File: config.mk
export PLATFORM = asap7
export DESIGN_NAME = sha1_padder
export DESIGN_NICKNAME = d
export VERILOG_FILES = /design/src/rtl/sha1_padder.sv
export SDC_FILE = /design/constraint.sdc
export NUM_CORES = 1
export LEC_CHECK = 0
export BUFFER_PORTS_ARGS = -buffer_cell BUFx2_ASAP7_75t_R
export CAP_MARGIN = 20
export CORE_MARGIN = 2
export CORE_UTILIZATION = 37
export CORNER = BC
export CTS_CLUSTER_SIZE = 14
export DETAILED_ROUTE_END_ITERATION = 8
export GPL_TIMING_DRIVEN = 0
export SETUP_SLACK_MARGIN = 5.0
export SLEW_MARGIN = 5
export SYNTH_ARGS = -nofsm -noshare
export SYNTH_HDL_FRONTEND = slang
export SYNTH_SLANG_ARGS = --single-unit
File: constraint.sdc
# times in ps, capacitances in fF
create_clock -name clk -period 645 [get_ports clk]
set_clock_uncertainty 20 [all_clocks]
set_input_delay 64.5 -clock clk [delete_from_list [all_inputs] [get_ports clk]]
set_output_delay 64.5 -clock clk [all_outputs]
set_load 0.5 [all_outputs]
File: src/rtl/sha1_padder.sv
// -----------------------------------------------------------------------------
// sha1_padder
//   Message-preparation stage in front of the SHA-1 core. Packs an incoming
//   byte stream big-endian into 512-bit blocks and applies SHA-1 padding:
//   a 0x80 byte, zero fill, then the 64-bit big-endian message bit length.
//
// Ports
//   clk          rising-edge clock
//   reset        asynchronous, active-low reset
//   in_data      message byte
//   in_valid     in_data is valid
//   in_last      with in_valid, final transfer of the message
//   in_empty     with in_valid, transfer carries no byte (zero-length message)
//   in_ready     transfer accepted on an edge where in_valid & in_ready
//   block_out    padded block, byte 0 at [511:504]
//   block_valid  block_out is complete and stable
//   block_ready  consumer takes the block on block_valid & block_ready
//   block_first  current block is the first block of a message
//   block_last   current block is the final, length-carrying block
// -----------------------------------------------------------------------------
module sha1_padder #(
  parameter int LEN_W = 32
) (
  input  logic         clk,
  input  logic         reset,
  input  logic [7:0]   in_data,
  input  logic         in_valid,
  input  logic         in_last,
  input  logic         in_empty,
  output logic         in_ready,
  output logic [511:0] block_out,
  output logic         block_valid,
  input  logic         block_ready,
  output logic         block_first,
  output logic         block_last
);

  typedef enum logic [1:0] {
    FILL,
    PAD,
    LEN,
    EMIT
  } state_e;

  state_e             state_q;
  state_e             after_emit_q;  // where to resume once a non-final block leaves
  logic [511:0]       buf_q;
  logic [5:0]         ptr_q;         // next free byte slot
  logic [LEN_W-1:0]   count_q;       // message length in bytes, wraps silently
  logic               first_pend_q;
  logic               last_flag_q;

  logic [5:0]         ptr_d;
  logic [8:0]         slot_msb;
  logic [63:0]        bit_len;

  assign ptr_d    = ptr_q + 6'd1;
  // Byte slot p occupies [511-8p -: 8]; 511-8p == {~p, 3'b111}.
  assign slot_msb = {~ptr_q, 3'b111};
  assign bit_len  = 64'({count_q, 3'b000});

  assign block_out   = buf_q;
  assign block_valid = (state_q == EMIT);
  assign in_ready    = (state_q == FILL);
  assign block_first = first_pend_q;
  assign block_last  = last_flag_q;

  always_ff @(posedge clk or negedge reset) begin
    if (!reset) begin
      // NOTE: the block buffer is reset too, because block_out is a direct view
      // of it and must read zero during reset and after a mid-message abort.
      buf_q        <= '0;
      ptr_q        <= '0;
      count_q      <= '0;
      state_q      <= FILL;
      after_emit_q <= FILL;
      first_pend_q <= 1'b1;
      last_flag_q  <= 1'b0;
    end else begin
      // NOTE: all state uses non-blocking assignments so every branch below
      // sees the pre-edge values of ptr_q, count_q and state_q.
      case (state_q)
        FILL: begin
          if (in_valid) begin
            if (in_empty) begin
              // Empty transfer is always treated as the end of the message.
              state_q <= PAD;
            end else begin
              buf_q[slot_msb -: 8] <= in_data;
              ptr_q                <= ptr_d;
              count_q              <= count_q + LEN_W'(1);
              if (ptr_q == 6'd63) begin
                state_q      <= EMIT;
                after_emit_q <= in_last ? PAD : FILL;
              end else if (in_last) begin
                state_q <= PAD;
              end
            end
          end
        end

        PAD: begin
          buf_q[slot_msb -: 8] <= 8'h80;
          ptr_q                <= ptr_d;
          // No room left for the 8 length bytes: ship this block first.
          if (ptr_d == 6'd0 || ptr_d > 6'd56) begin
            state_q      <= EMIT;
            after_emit_q <= LEN;
          end else begin
            state_q <= LEN;
          end
        end

        LEN: begin
          buf_q[63:0] <= bit_len;
          last_flag_q <= 1'b1;
          state_q     <= EMIT;
        end

        EMIT: begin
          if (block_ready) begin
            buf_q        <= '0;
            ptr_q        <= '0;
            first_pend_q <= 1'b0;
            if (last_flag_q) begin
              last_flag_q  <= 1'b0;
              count_q      <= '0;
              first_pend_q <= 1'b1;
              state_q      <= FILL;
            end else begin
              state_q <= after_emit_q;
            end
          end
        end

        default: state_q <= FILL;
      endcase
    end
  end

endmodule

File: asap7_excerpts/config.mk
# Some lines of asap7/config.mk
# A value set with ?= is a default, which the design's own settings replace.
export DONT_USE_CELLS          = *x1p*_ASAP7* *xp*_ASAP7*
export DONT_USE_CELLS          += SDF* ICG*
export PLACE_DENSITY ?= 0.60
export MIN_ROUTING_LAYER       ?= M2
export MIN_CLK_ROUTING_LAYER   ?= M4
export MAX_ROUTING_LAYER       ?= M7
File: asap7_excerpts/tech.lef
# Some lines of asap7/lef/asap7_tech_1x_201209.lef
LAYER M1
  TYPE ROUTING ;
  DIRECTION VERTICAL ;
  PITCH 0.036 ;
  WIDTH 0.018 ;
END M1
LAYER M2
  TYPE ROUTING ;
  DIRECTION HORIZONTAL ;
  WIDTH 0.018 ;
  PITCH 0.045 0.036 ;
END M2
LAYER M3
  TYPE ROUTING ;
  DIRECTION VERTICAL ;
  PITCH 0.036 ;
  WIDTH 0.018 ;
END M3
LAYER M4
  TYPE ROUTING ;
  DIRECTION HORIZONTAL ;
  PITCH 0.048 ;
  WIDTH 0.024 ;
END M4
LAYER M5
  TYPE ROUTING ;
  DIRECTION VERTICAL ;
  PITCH 0.048 ;
  WIDTH 0.024 ;
END M5
LAYER M6
  TYPE ROUTING ;
  DIRECTION HORIZONTAL ;
  PITCH 0.064 ;
  WIDTH 0.032 ;
END M6
LAYER M7
  TYPE ROUTING ;
  DIRECTION VERTICAL ;
  PITCH 0.064 ;
  WIDTH 0.032 ;
  TYPE ROUTING ;
  DIRECTION VERTICAL ;
END M7
# Some lines of asap7/lef/asap7sc7p5t_28_R_1x_220121a.lef
SITE asap7sc7p5t
  CLASS CORE ;
  SIZE 0.054 BY 0.270 ;
END asap7sc7p5t
File: asap7_excerpts/setRC.tcl
# Some lines of asap7/setRC.tcl
# Resistance in kohm and capacitance in fF, per um of wire. Final timing uses extracted values instead.
set_layer_rc -layer M2 -resistance 4.62311E-02 -capacitance 1.84542E-01
set_layer_rc -layer M3 -resistance 3.63251E-02 -capacitance 1.53955E-01
set_layer_rc -layer M4 -resistance 2.03083E-02 -capacitance 1.89434E-01
set_layer_rc -layer M5 -resistance 1.93005E-02 -capacitance 1.71593E-01
set_layer_rc -layer M6 -resistance 1.18619E-02 -capacitance 1.76146E-01
set_layer_rc -layer M7 -resistance 1.25311E-02 -capacitance 1.47030E-01
set_wire_rc -signal -resistance 3.23151E-02 -capacitance 1.73323E-01
set_wire_rc -clock -resistance 5.13971E-02 -capacitance 1.44549E-01
File: asap7_excerpts/cells.lib
/* Excerpt of the cell library that the flow read, with its values unchanged. Cells: for some kinds
   of gate, the type with the most instances after synthesis of the first run. It also covers part
   of the worst setup path after synthesis of the first run. Delay tables are given for some arcs of
   that path. Of an arc's conditions, only those that set its delay on the path are kept. Further
   tables are examples, with their first few index points only. Units and nominal conditions, the
   same in each file, are given once. Everything else is left out. */
/* asap7/lib/NLDM/asap7sc7p5t_AO_RVT_FF_nldm_211120.lib.gz */
library (asap7sc7p5t_AO_RVT_FF_nldm_211120) {
  delay_model : table_lookup;
  capacitive_load_unit (1,ff);
  leakage_power_unit : "1pW";
  time_unit : "1ps";
  voltage_unit : "1V";
  nom_temperature : 0;
  nom_voltage : 0.77;
  operating_conditions (PVT_0P77V_0C) {
    process : 1;
    temperature : 0;
    voltage : 0.77;
  }
  lu_table_template (delay_template_7x7_x1) {
    variable_1 : input_net_transition;
    variable_2 : total_output_net_capacitance;
  }
  cell (AO21x2_ASAP7_75t_R) {
    area : 0.10206;
    pin (Y) {
      direction : output;
      function : "(A1 * A2) + (B)";
      max_capacitance : 92.16;
      timing () {
        related_pin : "B";
        timing_sense : positive_unate;
        timing_type : combinational;
        when : "(!A1 * A2)";
        cell_rise (delay_template_7x7_x1) {
          index_1 ("5, 10, 20, 40, 80, 160, 320");
          index_2 ("1.44, 2.88, 5.76, 11.52, 23.04, 46.08, 92.16");
          values ( \
            "11.8225, 14.0856, 18.1421, 25.875, 41.1293, 71.5359, 132.269", \
            "13.3961, 15.6574, 19.7166, 27.4601, 42.7185, 73.1292, 133.864", \
            "15.9764, 18.2653, 22.3374, 30.0745, 45.3483, 75.7634, 136.507", \
            "19.4953, 21.8314, 25.9568, 33.7272, 49.038, 79.4501, 140.198", \
            "23.9711, 26.4113, 30.6222, 38.3914, 53.7344, 84.267, 144.957", \
            "29.3924, 32.0813, 36.4641, 44.2767, 59.5077, 89.9553, 150.651", \
            "35.201, 38.3243, 43.0847, 51.0984, 66.3452, 96.8847, 157.531" \
          );
        }
      }
    }
    pin (A1) {
      direction : input;
      capacitance : 0.619635;
    }
    pin (A2) {
      direction : input;
      capacitance : 0.635558;
    }
    pin (B) {
      direction : input;
      capacitance : 0.635811;
    }
  }
  cell (AO32x1_ASAP7_75t_R) {
    area : 0.11664;
    leakage_power () {
      value : 81.0493;
    }
    pin (Y) {
      direction : output;
      function : "(A1 * A2 * A3) + (B1 * B2)";
      max_capacitance : 46.08;
    }
    pin (A1) {
      direction : input;
      capacitance : 0.555933;
    }
    pin (A2) {
      direction : input;
      capacitance : 0.469737;
    }
    pin (A3) {
      direction : input;
      capacitance : 0.517448;
    }
    pin (B1) {
      direction : input;
      capacitance : 0.485909;
    }
    pin (B2) {
      direction : input;
      capacitance : 0.443089;
    }
  }
}
/* asap7/lib/NLDM/asap7sc7p5t_INVBUF_RVT_FF_nldm_220122.lib.gz */
library (asap7sc7p5t_INVBUF_RVT_FF_nldm_211120) {
  cell (INVx1_ASAP7_75t_R) {
    area : 0.04374;
    leakage_power () {
      value : 32.6162;
    }
    pin (Y) {
      direction : output;
      function : "!A";
      max_capacitance : 46.08;
    }
    pin (A) {
      direction : input;
      capacitance : 0.683716;
    }
  }
}
/* asap7/lib/NLDM/asap7sc7p5t_OA_RVT_FF_nldm_211120.lib.gz */
library (asap7sc7p5t_OA_RVT_FF_nldm_211120) {
  power_lut_template (power_template_7x7_x1) {
    variable_1 : input_transition_time;
    variable_2 : total_output_net_capacitance;
  }
  cell (OAI22x1_ASAP7_75t_R) {
    area : 0.1458;
    leakage_power () {
      value : 120.078;
    }
    pin (Y) {
      direction : output;
      function : "(!A1 * !A2) + (!B1 * !B2)";
      max_capacitance : 46.08;
      internal_power () {
        related_pin : "B2";
        when : "(!A1 * A2 * !B1)";
        rise_power (power_template_7x7_x1) {
          index_1 ("5, 10, 20");
          index_2 ("0.72, 1.44, 2.88");
          values ( \
            "0.504092, 0.50543, 0.508642", \
            "0.495454, 0.495867, 0.501509", \
            "0.493895, 0.494897, 0.492654" \
          );
        }
      }
    }
    pin (A1) {
      direction : input;
      capacitance : 1.19764;
    }
    pin (A2) {
      direction : input;
      capacitance : 1.33519;
    }
    pin (B1) {
      direction : input;
      capacitance : 1.10439;
    }
    pin (B2) {
      direction : input;
      capacitance : 1.24926;
    }
  }
}
/* asap7/lib/NLDM/asap7sc7p5t_SIMPLE_RVT_FF_nldm_211120.lib.gz */
library (asap7sc7p5t_SIMPLE_RVT_FF_nldm_250407) {
  lu_table_template (delay_template_7x7) {
    variable_1 : input_net_transition;
    variable_2 : total_output_net_capacitance;
  }
  cell (OR2x2_ASAP7_75t_R) {
    area : 0.08748;
    pin (Y) {
      direction : output;
      function : "(A) + (B)";
      max_capacitance : 92.16;
      timing () {
        related_pin : "B";
        timing_sense : positive_unate;
        timing_type : combinational;
        cell_fall (delay_template_7x7) {
          index_1 ("5, 10, 20, 40, 80, 160, 320");
          index_2 ("1.44, 2.88, 5.76, 11.52, 23.04, 46.08, 92.16");
          values ( \
            "16.225, 18.6723, 22.7741, 29.9902, 43.6245, 70.4818, 124.008", \
            "17.7157, 20.1673, 24.2669, 31.485, 45.1278, 71.9987, 125.53", \
            "20.7449, 23.1828, 27.2918, 34.5244, 48.1613, 75.0262, 128.562", \
            "25.3558, 27.8826, 32.067, 39.4018, 53.0628, 79.912, 133.431", \
            "31.7211, 34.3749, 38.662, 46.0449, 59.873, 86.7579, 140.292", \
            "40.5492, 43.4688, 47.965, 55.4839, 69.2089, 96.2105, 149.902", \
            "53.1257, 56.3535, 61.3534, 69.1992, 83.0302, 109.82, 163.451" \
          );
        }
      }
    }
    pin (A) {
      direction : input;
      capacitance : 0.574119;
    }
    pin (B) {
      direction : input;
      capacitance : 0.572042;
    }
  }
}
/* asap7/lib/NLDM/asap7sc7p5t_SEQ_RVT_FF_nldm_220123.lib */
library (asap7sc7p5t_SEQ_RVT_FF_nldm_220123) {
  lu_table_template (delay_template_7x7) {
    variable_1 : input_net_transition;
    variable_2 : total_output_net_capacitance;
  }
  power_lut_template (passive_power_template_7x1) {
    variable_1 : input_transition_time;
  }
  cell (DFFASRHQNx1_ASAP7_75t_R) {
    area : 0.37908;
    leakage_power () {
      value : 190.671;
    }
    pin (QN) {
      direction : output;
      function : "IQN";
      max_capacitance : 46.08;
      timing () {
        related_pin : "CLK";
        timing_sense : non_unate;
        timing_type : rising_edge;
        cell_fall (delay_template_7x7) {
          index_1 ("5, 10, 20, 40, 80, 160, 320");
          index_2 ("0.72, 1.44, 2.88, 5.76, 11.52, 23.04, 46.08");
          values ( \
            "36.5224, 40.4407, 46.7566, 56.3899, 71.9257, 99.6584, 153.253", \
            "38.0546, 41.9779, 48.2945, 57.9249, 73.4601, 101.169, 154.744", \
            "40.8568, 44.7739, 51.0991, 60.73, 76.2625, 103.966, 157.508", \
            "45.0069, 48.9207, 55.2367, 64.8754, 80.4174, 108.155, 161.747", \
            "50.5199, 54.4289, 60.7485, 70.3828, 85.9414, 113.695, 167.257", \
            "57.7569, 61.6462, 67.9493, 77.5765, 93.1119, 120.851, 174.49", \
            "66.8251, 70.6945, 76.9778, 86.5942, 102.135, 129.85, 183.41" \
          );
        }
      }
    }
    pin (CLK) {
      direction : input;
      capacitance : 0.503152;
      internal_power () {
        when : "(!D * !RESETN * !SETN * !QN)";
        rise_power (passive_power_template_7x1) {
          index_1 ("5, 10, 20");
          values ( \
            "0.3345, 0.32966, 0.324972" \
          );
        }
      }
    }
    pin (D) {
      direction : input;
      capacitance : 0.623429;
    }
    pin (RESETN) {
      direction : input;
      capacitance : 0.802909;
    }
    pin (SETN) {
      direction : input;
      capacitance : 1.16446;
    }
    ff (IQN,IQNN) {
      clear : "!SETN";
      clocked_on : "CLK";
      next_state : "!D";
      preset : "!RESETN";
    }
  }
}
Word-level counts from Yosys, hierarchy flattened
Index checks and enable logic that the tools add are counted.
Word-level totals
  memories: 0
  RAM bits: 0
  output and inout port bits: 516
  flip-flop bits (word level): 556
  bits in latches: 0
  memory bits (read-only): 0
Cells by class
  shifts and indexed selects: 3
  div/mod/pow operators: 0
  add/subtract/negate cells: 3
  equal/unequal tests: 11
  mux-type cells: 33
  reductions and logical operators: 14
  multipliers: 0
  bitwise operators: 1
  magnitude comparators: 1
Operator list (number)
  $mux W512: 3
  $pmux W448 S3: 1
  $bwmux W512: 2
  $shift A8 B11 Y519 const A: 1
  $shiftx A8 B11 Y519: 1
  $shiftx A8 B11 Y519 const A: 1
  $pmux W64 S4: 1
  $mux W32: 4
  $pmux W32 S2: 1
  $add A32 B1 Y32 const B: 1
  $mux W2: 10
  $mux W6: 3
  $pmux W6 S3: 1
  $neg A9 Y11: 1
  $reduce_and A5 Y1: 2
  $pmux W2 S4: 1
  $add A6 B1 Y6 const B: 1
  $eq A6 B6 Y1 const B: 1
  $gt A6 B6 Y1 const B: 1
  $logic_not A6 Y1: 1
  $ne A2 B1 Y1 const B: 3
  $ne A2 B2 Y1 const B: 3
  $not A6 Y6: 1
  $reduce_and A3 Y1: 2
  12 further kinds: 19

Logic depth before layout (Yosys ltp)
Gate-level depths: netlist of the first run.
  word-level depth: 7
  depth in mapped cells: 8
  gate-level depth less buffers: 6

Least setup slack after synthesis of the first run
Ideal clock, no wire load.
  path kind: register to register
  start point: register state_q[0]
  end point: register count_q[25]
  setup time: 14.6 ps
  setup slack: 407.0 ps
  cell stages (with the launch flop): 8
  arrival: 203.4 ps
  path buffers: 2
  data required time: 610.4 ps
  cell sequence: DFFASRHQNx1 > OR2x2 > BUFx4f > OR3x2 > BUFx6f > AOI211x1 > AND5x1 > AO21x2
On the way
  word-level cells in the longest chain between the ends: 3
  elaborated cells between the ends (all ways): 9
  classes of those cells: eq/ne (5); mux (1); reduce/logical (3)
Ends and longest elaborated chain
  from (decl): RTL line 45  | state_e state_q;
  from (signal assigned): RTL line 131  | state_q <= after_emit_q;
  $eq A2 B2 Y1 / $logic_not A2 Y1 (equally long branches): RTL line 82  | case (state_q)
  $ne A2 B1 Y1 (no source line) (tied with other cells)
  $reduce_and A5 Y1 (no source line)
  to (signal assigned): RTL line 91  | count_q <= count_q + LEN_W'(1);
  to (decl): RTL line 49  | logic [LEN_W-1:0] count_q;
Parallel ways exist; a longest one is shown, timed or not.
A chain may end at the register's enable or synchronous reset.

Final worst setup path of the first run
  start point: register state_q[0]
  end point: output block_valid
On the way
  word-level cells in the longest chain between the ends: 1
Ends and longest elaborated chain
  $eq A2 B2 Y1: RTL line 63  | assign block_valid = (state_q == EMIT);
  to (decl): RTL line 32  | output logic block_valid,
No other way between the ends.

Cells and area after synthesis of the first run, for the excerpt's cell types
Instances and area
  DFFASRHQNx1: number 556, total area 210.768 µm²
  INVx1: number 549, total area 24.013 µm²
  OAI22x1: number 301, total area 43.886 µm²
  AO32x1: number 125, total area 14.580 µm²
  OR2x2: number 18, total area 1.575 µm²
  AO21x2: number 1, total area 0.102 µm²
  other types (36): number 865, total area 88.049 µm²
  total: number 2415, total area 382.973 µm²

Worst setup path after synthesis of the first run, arc by arc
Ideal clock, no wire load.
Launch
  path kind: register to register
  clock arrival at the launching flip-flop: 0.0 ps
Arc by arc
  DFFASRHQNx1: pins CLK to QN, edge in and out rise to fall, slew at the input 0.0 ps, load 4.16 fF, cell delay 49.5 ps, arrival at the output 49.5 ps
  OR2x2: pins B to Y, edge in and out fall to fall, slew at the input 32.9 ps, load 1.09 fF, cell delay 23.1 ps, arrival at the output 72.6 ps
  BUFx4f: pins A to Y, edge in and out fall to fall, slew at the input 7.9 ps, load 8.10 fF, cell delay 17.5 ps, arrival at the output 90.1 ps
  OR3x2: pins C to Y, edge in and out fall to fall, slew at the input 13.4 ps, load 4.85 fF, cell delay 32.0 ps, arrival at the output 122.2 ps
  BUFx6f: pins A to Y, edge in and out fall to fall, slew at the input 18.9 ps, load 7.56 fF, cell delay 18.6 ps, arrival at the output 140.8 ps
  AOI211x1: pins A2 to Y, edge in and out fall to rise, slew at the input 10.1 ps, load 2.68 fF, cell delay 18.1 ps, arrival at the output 158.8 ps
  AND5x1: pins C to Y, edge in and out rise to rise, slew at the input 31.8 ps, load 0.63 fF, cell delay 31.9 ps, arrival at the output 190.8 ps
  AO21x2: pins B to Y, edge in and out rise to rise, slew at the input 12.1 ps, load 0.62 fF, cell delay 12.7 ps, arrival at the output 203.4 ps
End of the path
  arrival: 203.4 ps
  data required time: 610.4 ps
  setup slack: 407.0 ps

==> results of run 1 <==
[flip-flops by register name (all words and copies together) (netlist names)]
register      flops
count_q          32
after_emit_q      2
ptr_q             6
state_q           2
block_out       512
block_last        1
block_first       1
[cells by family (layout without fill, tap and decap cells)]
family	after synthesis	after routing	synth area share, %
AO/OA/AOI/OAI	751	751	25.1
XOR/XNOR	5	5	0.209
buffers and inverters	704	1298	9.61
flip-flops	556	556	55.0
other	1	556	0.0114
AND/OR/NAND/NOR	398	398	10.1
[final cells by class]
cell class	instances	area, um2	area share, %
Timing Repair Buffer	545	41.6	8.80
Clock inverter	4	1.39	0.293
Inverter	556	24.5	5.17
Tie cell	556	24.3	5.15
Buffer	148	12.3	2.61
Sequential cell	556	211	44.6
Multi-Input combinational cell	1154	135	28.6
Tap cell	296	8.63	1.83
Clock buffer	45	13.7	2.90
[layer usage]
metal	vias up	wire [um]	global-route usage (%)
M1	9956	-	-
M2	17400	4580	26.1
M3	2377	6030	21.9
M4	411	1720	4.77
M5	4	476	2.45
M6	0	0	0
M7	-	0	0
[worst max-delay path: stages (launching register included)]
cell	delay (ps)
DFFASRHQNx1	55
OR2x2	24
BUFx4f	19
INVx2	17
BUFx2	28
BUFx2	19
[metrics by stage]
| step | hold WS [ps] | TNS (ps) | instance area [um2] | total power [mW] |
|---|---|---|---|---|
| finish | 5.05 | 0 | 473 | 3.65 |
| global placement | 18.0 | -86925 | 454 | 2.52 |
| global route | 1.57 | 0 | 473 | 3.76 |
| detailed placement | 18.0 | 0 | 456 | 2.52 |
| floorplan | 16.9 | 0 | 407 | 2.12 |
| CTS | 0.0971 | 0 | 472 | 3.65 |
[placed cells by master (no fill, tap or decap), types with 18 or more instances in the layout]
cell         instances
OAI22x1            301
INVx1              549
OR3x1              103
DFFASRHQNx1        556
OA22x2              24
BUFx3               40
AND3x1              48
BUFx2              627
AOI21x1             23
AO32x1             125
AO21x1              78
BUFx16f             47
NOR2x1              30
AND2x2              38
OR2x2               18
OA21x2              22
NAND2x2             40
OAI21x1            137
AND4x1              20
OR4x1               20
NAND2x1             52
TIEHIx1            556
[worst paths after layout]
kind,from,to,slack [ps],depth (start not counted)
worst min register to register,block_out[62],block_out[62],18,1
worst max-delay path,state_q[0],block_valid,315,5
worst min-delay path,reset,block_out[367],5,4
max in group asynchronous,reset,block_out[480],412,5
min in group clk,in_data[1],block_out[65],6,3
worst max register to register,state_q[0],block_out[238],352,8
[report_power, final]
part           total [mW]  switching (mW)  internal [mW]
logic                1.43           0.975          0.456
registers            1.08           0.110          0.973
clock network        1.13           0.512          0.620
total                3.65            1.60           2.05
==> flow_metrics.tcl, run 1 <==
set metrics [dict create \
    power.density_mw_per_mm2 7720 \
    grt_pass1_wl_um 17800 \
    clk_path_buf_depth 3 \
    status "complete, but fails checks" \
    max_slew.worst_pin.slew_ps 327 \
    synth_cell_types 42 \
    clock_latency_ps 82 \
    critPathLaunchType "flip-flop" \
    p_leak_nw 210 \
    wl_um 12800 \
    die_area_mm2 0.00131 \
    layoutNonFillerInstCount 3860 \
    crit_fanout 10 \
    syn-instance-count 2415 \
    cts_resized 0 \
    critPathCaptureType "primary output" \
    arrival_ps 246 \
    cts_sinks 556 \
    rsz0062_at_grt "false" \
    place.gp.congestion 0.588 \
    drcViolationCount 0 \
    postLayoutCoreUtil_pct 46.2 \
    synth_top_flop_cell "DFFASRHQNx1" \
    vias_per_cell 7.82 \
    fp.dieH_um 36.2 \
    start_util_pct 37.5 \
    nets 3576 \
    dp_worst_setup_slack_ps 361 \
    cts_setup_buffers 0 \
    die_w_um 36.2 \
    areaGrowthSynthToFinish_pct 23.4 \
    yosys-top-cells-count "DFFASRHQNx1 (556), INVx1 (549), OAI22x1 (301), OAI21x1 (137), AO32x1 (125)" \
    num_vias 30200 \
    place_inst 3798 \
    ys_warn_count 1 \
    routedWlPerCell_um 3.32 \
    hold_violations 0 \
    grt_start_max_net_pins 101 \
    grt_pass1_vias 25300 \
    cts_max_level 2 \
    io_buffers 526 \
    dr.pass1.iters 4 \
    syn-cell-area_um2 383 \
    synth_area_leaders "DFFASRHQNx1 (55%), OAI22x1 (11%), INVx1 (6.3%)" \
    ys_seq_area_share_pct 55.0 \
    dp_hpwl_um 9580 \
    cts_made_buffers 45 \
    setup_slack_ps 315 \
    synth.most_common_cell "DFFASRHQNx1" \
    synthArstFlopShare_pct 100 \
    num_rows 118 \
    nFillCells 5404 \
    drt_iter0_drc 921 \
    maxCapViolCount 0 \
    synth.top_cell.area_share_pct 55.0 \
    failed_checks "slew limit" \
    slew_viol_final 14 \
    max-slew-margin-rel_pct -2.13 \
    cts_root_buf "BUFx8" \
    hold_class "input pin to async pin" \
    grtUsageTotal_pct 11.2 \
    core_mm2 0.00102 \
    ir_drop_mv 3.81 \
    path_class "flip-flop to primary output" \
    fmax_mhz 3030 \
    clk_pin_slew_ps 11 \
    finalCriticalPeriod_ps 330 \
    postCtsHoldBufs 12 \
    drtAntennaViolNets 0 \
    pin_count 530 \
    diodes 0 \
    grt_overflow_total 0 \
    cts_tree "done" \
    crit_required_ps 561 \
    drive_above_1_share_pct 25.8 \
    yosysTopAreaCell "DFFASRHQNx1" \
    setup_viol 0 \
    layout_worst_path_cycle_share_pct 51.2 \
    ys_seq_elements 556 \
    syn_avg_cell_area_um2 0.159 \
]
Note: power is estimated with default switching activity, not from simulation.
==> inputs of run 2 (changes only) <==
clock period = 310 ps   (was 645 ps; I/O delays follow)
==> flow_metrics.tcl, run 2 (same netlist as run 1, synthesis figures left out) <==
set metrics [dict create \
    status "finished clean" \
    critPathCaptureType "primary output" \
    cts_sinks 556 \
    clock_latency_ps 83 \
    crit_fanout 10 \
    cp_slowest_cell "DFFASRHQNx1" \
    cts_tree "done" \
    grt_pass1_wl_um 18000 \
    cts_setup_buffers 0 \
    diodes 0 \
    die_area_mm2 0.00131 \
    critPathLaunchType "flip-flop" \
    drcViolationCount 0 \
    die_w_um 36.2 \
    maxCapViolCount 0 \
    cts_max_level 2 \
    drt_iter0_drc 928 \
    fp.dieH_um 36.2 \
    rsz0062_at_grt "false" \
    place.gp.congestion 0.588 \
    fmax_mhz 3380 \
    mostFrequentLayoutCells "BUFx2 (674), DFFASRHQNx1 (556), TIEHIx1 (556), INVx1 (549), OAI22x1 (301)" \
    crit_buf_inv 4 \
    areaGrowthSynthToFinish_pct 24.3 \
    hold_class "input pin to async pin" \
    nFillCells 5410 \
    routedWlPerCell_um 3.30 \
    wl_um 12900 \
    num_rows 118 \
    ir_drop_mv 7.93 \
    grtUsageTotal_pct 11.3 \
    postLayoutCoreUtil_pct 46.6 \
    vias_per_cell 7.76 \
    total_power_mw 7.62 \
    num_vias 30300 \
    dp_hpwl_um 9580 \
    critPathTopFamily "buffers and inverters" \
    drive_above_1_share_pct 26.7 \
    grt_start_max_net_pins 101 \
    grt_pass1_vias 25500 \
    power.density_mw_per_mm2 16000 \
    layout_worst_path_cycle_share_pct 95.3 \
    grt_overflow_total 0 \
    max-slew-margin-rel_pct 1.91 \
    p_leak_nw 213 \
    largest_reg_flops 512 \
    cts_made_buffers 45 \
    max_slew.worst_pin.slew_ps 314 \
    clk_pin_slew_ps 14 \
    drtAntennaViolNets 0 \
    slowest_delay_ps 55 \
    slew_viol_final 0 \
    cts_root_buf "BUFx8" \
    start_util_pct 37.5 \
    hold_violations 0 \
    nets 3623 \
    io_buffers 526 \
    pin_count 530 \
    path_class "flip-flop to primary output" \
    core_mm2 0.00102 \
    worstPathCellList "OR2x2 -> BUFx4f -> INVx2 -> BUFx2 -> BUFx2" \
    layout_commonest_cell "BUFx2" \
    crit_required_ps 259 \
    setup_viol 0 \
    setup_tns_ps 0 \
    crit_path_frequent_cell "BUFx2" \
    arrival_ps 244 \
    clk_path_buf_depth 3 \
    finalCriticalPeriod_ps 295 \
    dr.pass1.iters 5 \
]
run 2: cell types whose count changed in the layout (fill, tap and decap cells not counted):
cell and delta:
BUFx2 +47
run 2: worst reg2reg max path: stages (launching register included):
cell	delay [ps]
DFFASRHQNx1	55
OR2x2	21
BUFx4f	18
INVx2	16
NAND2x1	27
BUFx4f	33
BUFx4f	30
OAI21x1	33
OAI22x1	20
run 2: worst paths after layout:
check                                    from        endpoint  slack [ps]  depth (start not counted)
worst min register to register  block_out[62]   block_out[62]          18                          1
worst min-delay path                    reset  block_out[394]           6                          5
worst max register to register     state_q[0]  block_out[238]          17                          8
max in group asynchronous               reset  block_out[480]          15                          7
min in group clk                     in_empty      state_q[0]           6                          6
worst max-delay path               state_q[0]     block_valid          15                          5
run 2: repair_timing:
item,CTS,global route
endpoints found under the hold margin,545,1
hold buffers,58,1
gates resized for setup,0,0
run 2: through the flow:
step	setup WS (ps)	hold slack [ps]	cells	area, um2
2_1_floorplan	72.0	-14.8	2970	407
3_3_place_gp	-738	18.0	3792	454
3_5_place_dp	26.7	18.0	3798	456
4_1_cts	12.3	0.386	3905	476
5_1_grt	5.58	2.76	3907	476
6_report	14.5	6.40	3907	476
run 2: area by class of cell:
| class | instances | area (um2) | share of cell area, % |
|---|---|---|---|
| flip-flops and latches | 556 | 211 | 44.3 |
| multi-input cells | 1154 | 135 | 28.4 |
| repair buffers | 592 | 45.0 | 9.45 |
| inverters | 556 | 24.5 | 5.14 |
| tie cells | 556 | 24.3 | 5.11 |
| clock buffers | 45 | 13.7 | 2.88 |
| plain buffers | 148 | 12.3 | 2.59 |
| well taps | 296 | 8.63 | 1.81 |
| clock inverters | 4 | 1.39 | 0.291 |
run 2: where the power goes:
part	leakage (nW)	total, mW	internal (mW)	switching, mW
clock network	14.7	2.36	1.29	1.07
registers	55.8	2.25	2.03	0.228
logic	142	3.01	0.965	2.04
total	213	7.62	4.28	3.34
run 2: layer usage:
metal  wire length [um]  share of wire (%)  vias up  GRT usage (%)
M1                    -                  -    10100              -
M2                 4580                 36    17500           26.1
M3                 6090                 47     2370           22.1
M4                 1720                 13      434           4.81
M5                  501                3.9        6           2.55
M6                    0                  0        2              0
M7                    0                  0        -              0
==> inputs of run 3 (changes only) <==
CORE_UTILIZATION = 50   (was 37)
PLACE_DENSITY = 0.74   (was unset)
==> flow_metrics.tcl, run 3 (same netlist as run 1, synthesis figures left out) <==
set metrics [dict create \
    wl_m4_um 2000 \
    die_w_um 31.7 \
    drtAntennaViolNets 0 \
    critPathTopFamily "buffers and inverters" \
    multi_input_area_um2 135 \
    finalCriticalPeriod_ps 291 \
    critical_path_depth 5 \
    vias_per_cell 7.97 \
    maxCapViolCount 0 \
    dp_hpwl_um 8920 \
    cts_sinks 556 \
    drcViolationCount 0 \
    num_vias 30700 \
    pin_count 530 \
    status "complete, but fails checks" \
    nets 3614 \
    hold_violations 0 \
    max-slew-margin-rel_pct -2.64 \
    grt_pass1_vias 25800 \
    num_rows 101 \
    largest_reg_flops 512 \
    nFillCells 4044 \
    crit_buf_inv 4 \
    crit_start "state_q[0]" \
    layout_worst_path_cycle_share_pct 93.9 \
    critPathLaunchType "flip-flop" \
    grt_overflow_total 0 \
    wl_m3_um 5750 \
    cts_root_buf "BUFx8" \
    routedWlPerCell_um 3.09 \
    arrival_ps 240 \
    worstRegToRegCells 8 \
    slowest_delay_ps 54 \
    wl_um 11900 \
    r2r_setup_slack_ps 24 \
    ir_drop_mv 6.81 \
    crit_path_frequent_cell "BUFx2" \
    grt_pass1_wl_um 17000 \
    worstPathCellList "OR2x2 -> BUFx4f -> INVx2 -> BUFx2 -> BUFx2" \
    dp_worst_setup_slack_ps 34.5 \
    setup_slack_ps 18.9 \
    drt_iter0_drc 1033 \
    power.density_mw_per_mm2 15900 \
    r2r_end "block_out[232]" \
    dr.pass1.iters 5 \
    timing.rr.start "state_q[0]" \
    mostFrequentLayoutCells "BUFx2 (667), DFFASRHQNx1 (556), TIEHIx1 (556), INVx1 (549), OAI22x1 (301)" \
    crit_fanout 10 \
    io_buffers 526 \
    layoutNonFillerInstCount 3855 \
    fmax_mhz 3430 \
    cts_tree "done" \
    cts_made_buffers 45 \
    core_um2 752 \
    grt_start_max_net_pins 109 \
    clk_pin_slew_ps 15 \
    clk_path_buf_depth 3 \
    path_class "flip-flop to primary output" \
    diodes 0 \
    failed_checks "slew limit" \
    crit_required_ps 259 \
    max_slew.worst_pin.slew_ps 328 \
    fp.dieH_um 31.7 \
    place_inst 3754 \
    seqCellArea_um2 211 \
    cts_max_level 2 \
    drive_above_1_share_pct 26.5 \
    grtUsageTotal_pct 13.7 \
    layout_commonest_cell "BUFx2" \
    start_util_pct 50.9 \
    critPathCaptureType "primary output" \
    cp_slowest_cell "DFFASRHQNx1" \
    clock_latency_ps 76 \
    areaGrowthSynthToFinish_pct 23.6 \
    die_area_mm2 0.00100 \
    wl_m2_um 3730 \
    slew_viol_final 15 \
    place.gp.congestion 0.604 \
    p_leak_nw 211 \
    setup_viol 0 \
    rsz0062_at_grt "false" \
    hold_class "input pin to flip-flop" \
    endpoint "block_valid" \
]
## run 3: changes by cell type in the layout (fill, tap and decap cells not counted), sizes merged
cell	change
BUF	-9
CKINVDC	-1
INV	+1
## run 3: how the worst min path moves through the flow
stage | cells after the start | to | from
2_1_floorplan | 0 | block_first | reset
3_3_place_gp | 1 | count_q[31] | count_q[31]
3_5_place_dp | 1 | block_out[337] | reset
4_1_cts | 5 | block_out[334] | in_data[6]
5_1_grt | 5 | block_out[94] | in_data[6]
6_report | 5 | block_out[417] | in_data[1]
## run 3: layout make-up
type | count | share of cell area, %
multi-input cells | 1154 | 28.6
plain buffers | 148 | 2.61
clock inverters | 4 | 0.206
well taps | 253 | 1.56
tie cells | 556 | 5.14
flip-flops and latches | 556 | 44.5
inverters | 556 | 5.17
repair buffers | 583 | 9.29
clock buffers | 45 | 2.90
## run 3: repair_timing
item                                   in CTS  in global routing
setup buffers                               0                  0
setup endpoints to repair                   0                101
hold buffers                               50                  3
endpoints found under the hold margin     451                 41
resized for setup                           0                  0
## run 3: worst min-delay path, stage by stage
cell	delay (ps)
BUFx2	11
BUFx2	12
BUFx2	21
NAND2x2	26
OAI22x1	10
## run 3: layer usage
metal / global-route usage [%] / share of wire, % / vias up
M1: - / - / 10000
M2: 31.0 / 31 / 17300
M3: 27.4 / 48 / 2976
M4: 6.02 / 17 / 434
M5: 2.92 / 3.7 / 2
M6: 0 / 0 / 0
M7: 0 / 0 / -
## run 3: power by group
group	leakage, nW	internal (mW)	switching (mW)
clock	14.4	1.28	1.02
sequential	55.8	2.03	0.234
combinational	141	0.960	2.00
total	211	4.26	3.26
## run 3: stage by stage
| stage | hold WS (ps) | area [um2] | setup TNS, ps | utilization [%] | power, mW |
|---|---|---|---|---|---|
| floorplan | -14.8 | 407 | 0 | - | 4.41 |
| global placement | 17.8 | 453 | -243433 | 60.2 | 5.18 |
| detailed placement | 17.0 | 455 | 0 | 60.4 | 5.19 |
| CTS | 2.19 | 473 | 0 | 62.9 | 7.49 |
| global route | 4.33 | 473 | 0 | 62.9 | 7.72 |
| finish | 6.51 | 473 | 0 | 62.9 | 7.52 |
